[config.mk]
export PLATFORM = ihp-sg13g2
export DESIGN_NAME = program_loader
export DESIGN_NICKNAME = d
export VERILOG_FILES = /design/src/rtl/loader_pkg.sv /design/src/rtl/uart_rx.sv /design/src/rtl/program_loader.sv
export SDC_FILE = /design/constraint.sdc
export NUM_CORES = 1
export LEC_CHECK = 0
export ABC_CLOCK_PERIOD_IN_PS = 2000
export BUFFER_PORTS_ARGS = -buffer_cell sg13g2_buf_2
export CAP_MARGIN = 0
export CORE_UTILIZATION = 25
export DETAILED_ROUTE_END_ITERATION = 12
export HOLD_SLACK_MARGIN = 0.1
export PLACE_DENSITY = 0.45
export SLEW_MARGIN = 20
export SYNTH_ARGS = -nofsm -noshare
export SYNTH_HDL_FRONTEND = slang
export SYNTH_SLANG_ARGS = --single-unit
[constraint.sdc]
create_clock -name fastClk -period 2 [get_ports fastClk]
set_clock_uncertainty 0.2 [all_clocks]
set_input_delay 0.6 -clock fastClk [delete_from_list [all_inputs] [get_ports fastClk]]
set_output_delay 0.6 -clock fastClk [all_outputs]
set_load 0.02 [all_outputs]
[src/rtl/loader_pkg.sv]
// Shared types and constants for the serial program loader and its UART receiver.
package loader_pkg;

  typedef enum logic [2:0] {
    IDLE,
    LOAD,
    HOLD,
    CHECK,
    FINISH
  } state_e;

  typedef enum logic [1:0] {
    RX_IDLE,
    RX_START,
    RX_DATA,
    RX_STOP
  } rx_state_e;

  localparam logic [7:0]  DEFAULT_SYNC_BYTE = 8'hA5;
  localparam int unsigned RAM_DEPTH         = 16;
  localparam int unsigned ADDR_W            = $clog2(RAM_DEPTH);

endpackage

[src/rtl/uart_rx.sv]
// 8N1 UART receiver: 2-flop synchronizer, mid-bit sampling, one-cycle byte or framing-error pulse.
module uart_rx
  import loader_pkg::*;
#(
  parameter int unsigned CLKS_PER_BIT = 104
) (
  input  logic       fastClk,
  input  logic       rst,
  input  logic       rx,
  output logic       byte_valid,
  output logic [7:0] byte_out,
  output logic       frame_err
);

  localparam int unsigned CNT_W   = $clog2(CLKS_PER_BIT + 1);
  localparam logic [CNT_W-1:0] HALF_M1 = CNT_W'(CLKS_PER_BIT / 2 - 1);
  localparam logic [CNT_W-1:0] BIT_M1  = CNT_W'(CLKS_PER_BIT - 1);

  rx_state_e        state_q, state_d;
  logic             rx_s1_q, rx_s2_q, rx_prev_q;
  logic [CNT_W-1:0] cnt_q, cnt_d;
  logic [2:0]       bit_q, bit_d;
  logic [7:0]       shift_q, shift_d;
  logic             byte_valid_q, byte_valid_d;
  logic             frame_err_q, frame_err_d;

  always_comb begin
    state_d      = state_q;
    cnt_d        = cnt_q;
    bit_d        = bit_q;
    shift_d      = shift_q;
    byte_valid_d = 1'b0;
    frame_err_d  = 1'b0;
    case (state_q)
      RX_IDLE: begin
        if (rx_prev_q && !rx_s2_q) begin
          state_d = RX_START;
          cnt_d   = '0;
        end
      end
      RX_START: begin
        // A start bit that is high again at its midpoint was a glitch.
        if (cnt_q == HALF_M1) begin
          cnt_d   = '0;
          bit_d   = '0;
          state_d = rx_s2_q ? RX_IDLE : RX_DATA;
        end else begin
          cnt_d = cnt_q + 1'b1;
        end
      end
      RX_DATA: begin
        if (cnt_q == BIT_M1) begin
          cnt_d   = '0;
          shift_d = {rx_s2_q, shift_q[7:1]};
          bit_d   = bit_q + 3'd1;
          if (bit_q == 3'd7) state_d = RX_STOP;
        end else begin
          cnt_d = cnt_q + 1'b1;
        end
      end
      RX_STOP: begin
        if (cnt_q == BIT_M1) begin
          cnt_d   = '0;
          state_d = RX_IDLE;
          if (rx_s2_q) byte_valid_d = 1'b1;
          else         frame_err_d  = 1'b1;
        end else begin
          cnt_d = cnt_q + 1'b1;
        end
      end
      default: state_d = RX_IDLE;
    endcase
  end

  always_ff @(posedge fastClk) begin
    if (rst) begin
      state_q      <= RX_IDLE;
      rx_s1_q      <= 1'b1;
      rx_s2_q      <= 1'b1;
      rx_prev_q    <= 1'b1;
      cnt_q        <= '0;
      bit_q        <= '0;
      shift_q      <= '0;
      byte_valid_q <= 1'b0;
      frame_err_q  <= 1'b0;
    end else begin
      state_q      <= state_d;
      rx_s1_q      <= rx;
      rx_s2_q      <= rx_s1_q;
      rx_prev_q    <= rx_s2_q;
      cnt_q        <= cnt_d;
      bit_q        <= bit_d;
      shift_q      <= shift_d;
      byte_valid_q <= byte_valid_d;
      frame_err_q  <= frame_err_d;
    end
  end

  assign byte_valid = byte_valid_q;
  assign byte_out   = shift_q;
  assign frame_err  = frame_err_q;

endmodule

[src/rtl/program_loader.sv]
// Loads a framed 16-byte program from a UART line into the computer's RAM via its
// programming interface, then verifies a mod-256 checksum and releases prog_mode.
module program_loader
  import loader_pkg::*;
#(
  parameter int unsigned CLKS_PER_BIT = 104,
  parameter int unsigned HOLD_CYCLES  = 64,
  parameter logic [7:0]  SYNC_BYTE    = DEFAULT_SYNC_BYTE
) (
  input  logic       fastClk,
  input  logic       rst,
  input  logic       rx,
  output logic       prog_mode,
  output logic [3:0] addr,
  output logic [7:0] data,
  output logic       data_oe,
  output logic       done,
  output logic       err
);

  localparam int unsigned HOLD_W = $clog2(HOLD_CYCLES + 1);
  localparam logic [HOLD_W-1:0] HOLD_LAST = HOLD_W'(HOLD_CYCLES - 1);
  localparam logic [ADDR_W-1:0] LAST_IDX  = ADDR_W'(RAM_DEPTH - 1);

  logic       byte_valid, frame_err;
  logic [7:0] byte_out;

  uart_rx #(.CLKS_PER_BIT(CLKS_PER_BIT)) u_rx (
    .fastClk   (fastClk),
    .rst       (rst),
    .rx        (rx),
    .byte_valid(byte_valid),
    .byte_out  (byte_out),
    .frame_err (frame_err)
  );

  state_e              state_q, state_d;
  logic                prog_mode_q, prog_mode_d;
  logic [ADDR_W-1:0]   addr_q, addr_d;
  logic [7:0]          data_q, data_d;
  logic                data_oe_q, data_oe_d;
  logic                done_q, done_d;
  logic                err_q, err_d;
  logic [ADDR_W-1:0]   index_q, index_d;
  logic [7:0]          csum_q, csum_d;
  logic [HOLD_W-1:0]   hold_q, hold_d;

  always_comb begin
    state_d     = state_q;
    prog_mode_d = prog_mode_q;
    addr_d      = addr_q;
    data_d      = data_q;
    data_oe_d   = data_oe_q;
    done_d      = done_q;
    err_d       = err_q;
    index_d     = index_q;
    csum_d      = csum_q;
    hold_d      = hold_q;
    case (state_q)
      IDLE: begin
        if (byte_valid && byte_out == SYNC_BYTE) begin
          prog_mode_d = 1'b1;
          done_d      = 1'b0;
          err_d       = 1'b0;
          index_d     = '0;
          csum_d      = '0;
          state_d     = LOAD;
        end
      end
      LOAD: begin
        if (frame_err) begin
          err_d   = 1'b1;
          state_d = FINISH;
        end else if (byte_valid) begin
          data_d    = byte_out;
          addr_d    = index_q;
          data_oe_d = 1'b1;
          csum_d    = csum_q + byte_out;
          hold_d    = '0;
          state_d   = HOLD;
        end
      end
      HOLD: begin
        if (byte_valid) begin
          err_d   = 1'b1;
          state_d = FINISH;
        end else if (hold_q == HOLD_LAST) begin
          data_oe_d = 1'b0;
          if (index_q == LAST_IDX) begin
            state_d = CHECK;
          end else begin
            index_d = index_q + 1'b1;
            state_d = LOAD;
          end
        end else begin
          hold_d = hold_q + 1'b1;
        end
      end
      CHECK: begin
        if (frame_err) begin
          err_d   = 1'b1;
          state_d = FINISH;
        end else if (byte_valid) begin
          if (byte_out == csum_q) done_d = 1'b1;
          else                    err_d  = 1'b1;
          state_d = FINISH;
        end
      end
      FINISH: begin
        prog_mode_d = 1'b0;
        data_oe_d   = 1'b0;
        state_d     = IDLE;
      end
      default: state_d = IDLE;
    endcase
  end

  always_ff @(posedge fastClk) begin
    if (rst) begin
      state_q     <= IDLE;
      prog_mode_q <= 1'b0;
      addr_q      <= '0;
      data_q      <= '0;
      data_oe_q   <= 1'b0;
      done_q      <= 1'b0;
      err_q       <= 1'b0;
      index_q     <= '0;
      csum_q      <= '0;
      hold_q      <= '0;
    end else begin
      state_q     <= state_d;
      prog_mode_q <= prog_mode_d;
      addr_q      <= addr_d;
      data_q      <= data_d;
      data_oe_q   <= data_oe_d;
      done_q      <= done_d;
      err_q       <= err_d;
      index_q     <= index_d;
      csum_q      <= csum_d;
      hold_q      <= hold_d;
    end
  end

  assign prog_mode = prog_mode_q;
  assign addr      = addr_q;
  assign data      = data_q;
  assign data_oe   = data_oe_q;
  assign done      = done_q;
  assign err       = err_q;

endmodule

==> results of run 1 <==
-- final cells by class --
| type | instances | area (sq um) | area share |
|---|---|---|---|
| timing repair buffer | 50 | 408 | 0.0518 |
| sequential | 63 | 3090 | 0.391 |
| multi-input combinational | 327 | 3100 | 0.394 |
| tie | 63 | 457 | 0.0580 |
| clock buffer | 17 | 749 | 0.0950 |
| clock inverter | 1 | 5.44 | 0.000690 |
| inverter | 14 | 76.2 | 0.00966 |
-- worst max-delay path, cell delays in order, from the launching register on --
cell,delay [ps]
dfrbpq_1,260
nor2_2,80
o21ai_1,320
a21o_1,210
a221oi_1,90
nor3_2,130
mux2_1,180
a21oi_1,60
-- registers in the layout (all words and copies together), names as in the netlist --
| signal | flops |
|---|---|
| addr | 4 |
| csum_q | 8 |
| data | 8 |
| data_oe | 1 |
| done | 1 |
| err | 1 |
| hold_q | 7 |
| index_q | 4 |
| prog_mode | 1 |
| state_q | 3 |
| u_rx.bit_q | 3 |
| u_rx.byte_out | 8 |
| u_rx.byte_valid | 1 |
| u_rx.cnt_q | 7 |
| u_rx.frame_err | 1 |
| u_rx.rx_prev_q | 1 |
| u_rx.rx_s1_q | 1 |
| u_rx.rx_s2_q | 1 |
| u_rx.state_q | 2 |
-- per-stage QoR --
| stage | area (sq um) | hold slack, ps |
|---|---|---|
| 2_1_floorplan | 6960 | 66.5 |
| 3_3_place_gp | 7120 | 69.8 |
| 3_5_place_dp | 7120 | 70.2 |
| 4_1_cts | 7890 | 101 |
| 5_1_grt | 7890 | 115 |
| 6_report | 7890 | 92.7 |
-- per-layer routing --
| metal | GRT usage | vias up | part of all wire |
|---|---|---|---|
| Metal1 | - | 1683 | - |
| Metal2 | 0.102 | 1355 | 0.52 |
| Metal4 | 0 | 0 | 0.017 |
| Metal3 | 0.0712 | 43 | 0.46 |
| Metal5 | 0 | - | 0 |
-- synthesized netlist by cell type (7+ instances only) --
| library cell | number | area share |
|---|---|---|
| nor2_1 | 41 | 0.046 |
| nand2b_1 | 12 | 0.017 |
| nor3_1 | 14 | 0.020 |
| and2_1 | 9 | 0.013 |
| buf_1 | 15 | 0.017 |
| nand2_1 | 59 | 0.066 |
| nand4_1 | 11 | 0.018 |
| a22oi_1 | 7 | 0.012 |
| inv_1 | 14 | 0.012 |
| o21ai_1 | 25 | 0.035 |
| xnor2_1 | 11 | 0.025 |
| nand3b_1 | 7 | 0.014 |
| or2_1 | 8 | 0.011 |
| a21oi_1 | 53 | 0.074 |
| nor2b_1 | 11 | 0.015 |
| dfrbpq_1 | 63 | 0.47 |
| nand3_1 | 17 | 0.024 |
-- power breakdown --
| part | internal, W | switching, W | total, W |
|---|---|---|---|
| registers | 0.00172 | 0.0000113 | 0.00173 |
| logic | 0.0000289 | 0.0000622 | 0.0000911 |
| clock network | 0.00120 | 0.000453 | 0.00165 |
| total | 0.00294 | 0.000526 | 0.00347 |
-- repair_timing --
action / in CTS / in global routing
setup buffers: 0 / 0
hold endpoints to repair: 1 / 0
hold buffers: 1 / 0
-- final timing paths --
kind / to / cells past startpoint
worst max-delay path: csum_q[7] / 7
worst min-delay path: hold_q[6] / 2
worst max register to register: csum_q[7] / 7
worst min register to register: hold_q[6] / 2
-- kinds of logic (layout without fill, tap and decap cells) --
kind of cell | after synthesis | in the layout | synth area share
flops | 63 | 63 | 0.474
other cells | 1 | 63 | 0.00111
simple gates | 216 | 216 | 0.299
compound gates | 95 | 95 | 0.142
mux | 1 | 1 | 0.00279
xor+xnor | 15 | 15 | 0.0334
buf+inv | 39 | 82 | 0.0479
==> impl_results.md, run 1 <==
* Placed cells at 516
* Max-Slew Margin vs Limit at 0.854
* Post-synthesis cell type count at 36
* WL Metal4 at 194 um
* Crit path launch: u_rx.byte_out[1]
* Final period utilization at 0.831
* Leading cell types in the layout, fill and taps excluded: 63 x dfrbpq_1, 63 x tiehi, 59 x nand2_1
* Reg-to-reg setup timing slack at 340 ps
* Yosys reg bits at 63
* DP HPWL at 8.75 mm
* Fillcell total at 1748
* Seq/Total Area, Yosys at 0.474
* Syn_area_per_cell at around 15 sq um
* CTS Sinks at between 60 and 70
* GR Util All Layers at 0.0425
* IO Pins at 19
* Number of diodes at 0
* Die area at 38600 sq um
* CTS max path bufs at 2
* Setup TNS at 0 ps
* H-Tree Depth at 4
* Initial core utilization at 0.255
* Yosys warns at 1
* Crit path kind: flop to flop
* GRT Residual Overflow at 0
* Post-Syn Area at approximately 6500 sq um
* Post-DR vias/cell at around 5.8
* Min cycle time layout at 1660 ps
* Final Setup Violations at 0
* Fmax at 602 MHz
* Worst Hold Class: flop to flop
* Core area at 25500 sq um
* Worst skew pair latency at 290 ps
* Vias at 3081
* Metal3 WL at 5.30 mm
* Failing checks: max-fanout violations
* Final Hold Vio Count at 0
* Die width at 196 um
* Max-fanout violation count at 1
* Post-Syn Instances at 430
* Cell row count at 42
* Vias in the first global route at 3241
* Pre-CTS setup slack at around 360 ps
* WL/cell at 21.4 um
* Status: complete, but fails checks
* Post-DRT Antenna Nets at 0
* Post-CTS resize count at 0
* Metal2 Routed Length at 5.96 mm
* Pwr/cell area at 440 nW/um^2
* CTS root buf: buf_8
* Final worst slack at 339 ps
* Reg-to-Reg Start: u_rx.byte_out[1]
* Cts bufs inserted at 17
* CTS tree: built
* Crit Path Max Fanout at 8
* Maxcap violations at 0
* Num tapcells at 0
* Leakage power at 1130 nW
* P&R area growth vs syn at 21.2%
* Final wirelength at 11.5 mm
* Nets at roughly 540
* RSZ-0062 raised after global routing: false
* First-pass GRT wire length at 19.1 mm
* Hold Startpoint: hold_q[6]
* Crit. End Element: flop
* Critical Path Start Type: flop
* Worst Tran Pin Value at about 370 ps
* Worst vdd ir at slightly below 5000 uV
* TritonRoute pass-1 iters at 4
* Worst Path Required at 1970 ps
* Detailed Route Iter0 Violations at 143
* Final GP Congestion at 0.451
* DR DRC count at 0
* Crit path arrival time at 1630 ps
* Initial antenna violation count at 0
* Pwr Total at around 0.0035 W
* Utilization after layout at 0.309
* Fin cells at between 500 and 600
* Main synth FF type: dfrbpq_1
* Largest net degree at the start of global routing at 17
* Chip height at 196 um
* Max Slew Vio Count at 0
* Port-buffer cells at 18
* Share of layout cells above drive strength 1 at 0.0916
* Worst-path clk slew at around 30 ps
(Power assumes the default switching activity.)
==> run 2: changes to the inputs <==
Settings changed: ABC_CLOCK_PERIOD_IN_PS 2000 to 1500, PLACE_DENSITY 0.45 to 0.47.
Clock period 2 ns to 1.5 ns, I/O delays scaled along.
==> impl_results.md, run 2 (synthesis results as in run 1) <==
* Worst Tran Pin Value at 189 ps (-178 ps)
* DP HPWL at 9.15 mm (+4.6%)
* Vias in the first global route at 3310 (+2.1%)
* CP max-delay cell: nor4_2
* WL Metal4 at 176 um (-9.3%)
* IO Pins at 19 (unchanged)
* Worst vdd ir at 6180 uV (+27%)
* Crit. End Element: flop
* Final Hold Vio Count at 0 (unchanged)
* P&R area growth vs syn at 29.7%
* Worst-path clk slew at 30 ps (about the same)
* CTS tree: built
* Cell row count at 42 (unchanged)
* Max-Slew Margin vs Limit at 0.925 (+0.0711)
* Largest net degree at the start of global routing at 17 (unchanged)
* Chip height at 196 um (unchanged)
* Core area at 25500 sq um (unchanged)
* TritonRoute pass-1 iters at 4 (unchanged)
* Metal2 Routed Length at 6.55 mm (+9.8%)
* Final period utilization at 0.980 (+0.149)
* Final worst slack at 30.7 ps (-308 ps)
* Crit path arrival time at 1440 ps (-190 ps)
* CTS Sinks at 63 (unchanged)
* CTS root buf: buf_8
* Cell Area, Placed at 7420 sq um (+4.3%)
* Finished Cell Area at 8450 sq um (+7.1%)
* Crit-path leading delay family: simple AND/OR/NAND/NOR gates
* Cell Chain, Critical Path: nand3b_1, nor4_2, nand2b_2, nand3_1, buf_8, o21ai_1, a21oi_1
* GRT Residual Overflow at 0 (unchanged)
* Final Setup Violations at 0 (unchanged)
* Die width at 196 um (unchanged)
* Leading cell types in the layout, fill and taps excluded: 63 x tiehi, 60 x buf_1, 57 x nand2_1
* Critical path buffers and inverters at 1 (+1)
* Fillcell total at 1693 (-3.1%)
* Post-DR vias/cell at 5.62 (-2.4%)
* Fmax at 681 MHz (+13%)
* Most common cell after layout, fill and taps aside: tiehi
* Multi-input gate area at 3170 sq um (+2.0%)
* Failing checks: max-fanout violations
* WL/cell at 20.7 um (-3.2%)
* DR DRC count at 0 (unchanged)
* Pwr Total at 0.00467 W (+35%)
* Pre-CTS setup slack at 6.70 ps (-349 ps)
* Status: complete, but fails checks
* Share of layout cells above drive strength 1 at 0.146 (+0.0540)
* H-Tree Depth at 4 (unchanged)
* Initial antenna violation count at 0 (unchanged)
* Worst Path Required at 1470 ps (-500 ps)
* Num tapcells at 0 (unchanged)
* Max Slew Vio Count at 0 (unchanged)
* DR top layer: Metal4
* Register area at 3100 sq um (+0.47%)
* Cts bufs inserted at 17 (unchanged)
* Pwr/cell area at 553 nW/um^2 (+26%)
* Min cycle time layout at 1470 ps (-192 ps)
* Vias at 3281 (+6.5%)
* Worst Hold Class: flop to flop
* Maxcap violations at 0 (unchanged)
* GR Util All Layers at 0.0441 (+0.00169)
* Setup TNS at 0 ps (unchanged)
* RSZ-0062 raised after global routing: true
* Post-DRT Antenna Nets at 0 (unchanged)
* Final GP Congestion at 0.448 (-0.73%)
* Die area at 38600 sq um (unchanged)
* Port-buffer cells at 18 (unchanged)
* Worst skew pair latency at 290 ps (about the same)
* Crit path kind: flop to flop
* Number of diodes at 0 (unchanged)
* First-pass GRT wire length at 19.9 mm (+3.9%)
* CP peak stage delay at 230 ps (-90 ps)
* Initial core utilization at 0.255 (unchanged)
* Max-fanout violation count at 1 (unchanged)
* Detailed Route Iter0 Violations at 143 (unchanged)
* Metal3 WL at 5.38 mm (+1.5%)
* Critical Path Start Type: flop
* CTS max path bufs at 2 (unchanged)
* Nets at 588 (+9.1%)
* Final wirelength at 12.1 mm (+5.7%)
* Utilization after layout at 0.331 (+0.0219)
* Crit Path Max Fanout at 8 (unchanged)
* Leakage power at 1110 nW (-2.0%)
-- run 2: cell types whose count changed in the layout (fill, tap and decap cells not counted), sizes merged --
cell	change
buf	+47
dlygate4sd3	+2
-- run 2: worst paths after layout --
path,startpoint,endpoint,slack [ps],cells past startpoint
max,u_rx.byte_out[6],csum_q[0],30,7
min,data[0],data[0],90,2
max reg2reg,u_rx.byte_out[6],csum_q[0],30,7
min reg2reg,data[0],data[0],90,2
-- run 2: stage by stage --
| stage | hold slack (ps) | cells |
|---|---|---|
| CTS | 101 | 569 |
| global route | 109 | 584 |
| finish | 94.6 | 584 |
| floorplan | 66.5 | 492 |
| global placement | 68.6 | 548 |
| detailed placement | 70.4 | 548 |
-- run 2: tightest hold or removal path: stages (launching register included) --
cell and delay [ps]:
dfrbpq_1 170, nand2_1 30, a21oi_1 50
-- run 2: what timing repair did --
item                                   CTS  global route
setup buffers                            0            15
resized for setup                        0            28
setup endpoints to repair                0            22
endpoints found under the hold margin    3             0
hold buffers                             3             0
-- run 2: area by class of cell --
cell class | count | share of cell area
inverters | 14 | 0.00924
flip-flops and latches | 63 | 0.367
tie cells | 63 | 0.0541
multi-input cells | 327 | 0.375
clock inverters | 1 | 0.000644
clock buffers | 17 | 0.0887
repair buffers | 99 | 0.105
-- run 2: power breakdown --
| group | internal, W | total, W | switching [W] |
|---|---|---|---|
| clock | 0.00159 | 0.00221 | 0.000615 |
| combinational | 0.0000578 | 0.000151 | 0.0000927 |
| sequential | 0.00230 | 0.00231 | 0.0000135 |
-- run 2: layer usage --
metal	global-route usage	vias to the layer above
Metal3	0.0721	43
Metal5	0	-
Metal4	0.000461	0
Metal2	0.108	1459
Metal1	-	1779
==> run 3: changes to the inputs <==
Settings changed: CORE_UTILIZATION 25 to 45, PLACE_DENSITY 0.47 to 0.72.
==> impl_results.md, run 3 (synthesis results as in run 1) <==
* Post-DR vias/cell at 5.74 (+2.1%)
* Chip height at 155 um (-21%)
* Cell row count at 31 (-26%)
* Pwr Total at 0.00371 W (-20%)
* Final Hold Vio Count at 0 (unchanged)
* TritonRoute pass-1 iters at 4 (unchanged)
* Vias at 3305 (+0.73%)
* GR Util Metal2 at 0.161 (+0.0528)
* Hold slack at 100 ps (+5.70 ps)
* Leading cell types in the layout, fill and taps excluded: 63 x tiehi, 58 x nand2_1, 55 x dfrbpq_1
* Max-Slew Margin vs Limit at 0.916 (-0.00841)
* IO Pins at 19 (unchanged)
* GRT Residual Overflow at 0 (unchanged)
* Max-fanout violation count at 1 (unchanged)
* Clock Power Share at 0.342 (-0.131)
* FF-to-FF End: index_q[3]
* Worst skew pair latency at 330 ps (+40 ps)
* Switching share of power at 0.154 (-0.000772)
* Num tapcells at 0 (unchanged)
* Vias in the first global route at 3277 (-1.0%)
* Min cycle time layout at 1480 ps (+6.11 ps)
* Worst-path clk slew at 30 ps (about the same)
* Initial core utilization at 0.463 (+0.208)
* Number of diodes at 0 (unchanged)
* Gr busiest metal: Metal2
* Nets at 580 (-1.4%)
* P&R area growth vs syn at 22.4%
* Cell Area, Placed at 7280 sq um (-1.8%)
* Final wirelength at 11.1 mm (-8.1%)
* CP peak stage delay at 220 ps (about the same)
* Failing checks: max-fanout violations
* Comb pwr share at 0.037 (+0.005)
* Sw power at 0.000571 W (-21%)
* Core area at 14100 sq um (-45%)
* Max Slew Vio Count at 0 (unchanged)
* Pre-CTS setup slack at -36.0 ps (-42.7 ps)
* Final period utilization at 0.984 (+0.00407)
* Cell Chain, Critical Path: nand3b_1, nor4_2, a22oi_1, nor2_1, nand4_1, nor2b_1, nor3_1
* CTS tree: built
* Critical Path Start Type: flop
* Status: complete, but fails checks
* Maxcap violations at 0 (unchanged)
* Internal at 0.00314 W (-20%)
* Hold Path End: addr[1]
* Cells on Worst Hold Path at 2 (unchanged)
* Reg-to-Reg Start: u_rx.byte_out[6]
* Leakage power at 415 nW (-63%)
* Port-buffer cells at 18 (unchanged)
* Detailed Route Iter0 Violations at 156 (+9.1%)
* Pwr/cell area at 466 nW/um^2 (-16%)
* Crit. End Element: flop
* Worst vdd ir at 8070 uV (+31%)
* Share of layout cells above drive strength 1 at 0.139 (-0.00666)
* CTS root buf: buf_4
* Crit path arrival time at 1480 ps (+40 ps)
* RSZ-0062 raised after global routing: true
* Final worst slack at 24.6 ps (-6.11 ps)
* Cts bufs inserted at 17 (unchanged)
* Reg-to-reg setup timing slack at 20 ps (about the same)
* Die width at 155 um (-21%)
* Final GP Congestion at 0.459 (+2.5%)
* Fillcell total at 796 (-53%)
* Metal3 usage at 0.106 (+0.0340)
* Worst Hold Class: flop to flop
* CTS Sinks at 63 (unchanged)
* Most common cell after layout, fill and taps aside: tiehi
* H-Tree Depth at 4 (unchanged)
* Routing usage on Metal4 at 0.00208 (+0.00162)
* Worst Path Required at 1500 ps (+30 ps)
* Crit Path Max Fanout at 3 (-5)
* GR Util All Layers at 0.0657 (+0.0215)
* Die area at 24100 sq um (-37%)
* WL/cell at 19.3 um (-6.8%)
* Hold Startpoint: addr[1]
* Reg power frac at 0.621 (+0.127)
* Finished Cell Area at 7970 sq um (-5.7%)
* Largest net degree at the start of global routing at 17 (unchanged)
* First-pass GRT wire length at 18.6 mm (-6.4%)
* Crit path kind: flop to flop
* DP HPWL at 8.24 mm (-9.9%)
* Post-DRT Antenna Nets at 0 (unchanged)
* Worst r2r path cells at 7 (unchanged)
* CP max-delay cell: nor4_2
* Final Setup Violations at 0 (unchanged)
* CTS max path bufs at 2 (unchanged)
* DR DRC count at 0 (unchanged)
* Initial antenna violation count at 0 (unchanged)
* Fmax at 678 MHz (-0.41%)
* Worst Tran Pin Value at 210 ps (+21.1 ps)
[run 3: cell count changes in the layout (fill, tap and decap cells not counted), sizes merged]
cell         delta
buf            -11
dlygate4sd3     +3
[run 3: layer usage]
metal,vias to the layer above,part of all wire,wire (um)
Metal1,1767,-,-
Metal2,1442,0.54,5970
Metal3,93,0.42,4710
Metal4,3,0.039,437
Metal5,-,0.0014,16
[run 3: power groups by stage]
| stage | registers, W | logic (W) | clock network (W) |
|---|---|---|---|
| after floorplan | 0.00233 | 0.0000914 | 0 |
| after CTS | 0.00230 | 0.000131 | 0.00130 |
| after detailed placement | 0.00233 | 0.000128 | 0 |
| after global placement | 0.00233 | 0.000124 | 0 |
| final | 0.00231 | 0.000139 | 0.00127 |
| after global routing | 0.00231 | 0.000161 | 0.00138 |
[run 3: worst max-delay path by stage]
stage                           from          to  slack, ps  depth (start not counted)
global route        u_rx.byte_out[6]  index_q[3]        -50                          7
global placement    u_rx.byte_out[6]         err        -20                          8
finish              u_rx.byte_out[6]  index_q[3]         20                          7
floorplan           u_rx.byte_out[1]   csum_q[7]         10                          7
detailed placement  u_rx.byte_out[6]         err        -40                          8
CTS                 u_rx.byte_out[1]  index_q[2]         20                          7
[run 3: cell type report]
| cell class | count | area [sq um] | share of cell area |
|---|---|---|---|
| flip-flops and latches | 63 | 3100 | 0.389 |
| clock inverters | 1 | 5.44 | 0.000683 |
| clock buffers | 17 | 392 | 0.0492 |
| multi-input cells | 327 | 3160 | 0.396 |
| tie cells | 63 | 457 | 0.0574 |
| repair buffers | 91 | 777 | 0.0975 |
| inverters | 14 | 76.2 | 0.00957 |
[run 3: worst max-delay path: cells and delay by family, from the launching register on]
family             cells  cell delay [ps]
DFF                    1              180
AOI/OAI and AO/OA      1              150
and+or+nand+nor        6              820
[run 3: timing repair]
item                       CTS  global route
hold endpoints to repair     6             0
hold buffers                 6             0
pin swaps                    0            21
setup endpoints to repair    2            24
resized for setup            1            24
setup buffers                0            14
[run 3: per-stage QoR]
stage          cells  setup TNS (ps)   util
2_1_floorplan    492               0      -
5_1_grt          576            -155  0.567
3_3_place_gp     538           -21.3  0.518
6_report         576               0  0.567
3_5_place_dp     538           -52.1  0.518
4_1_cts          562               0  0.554
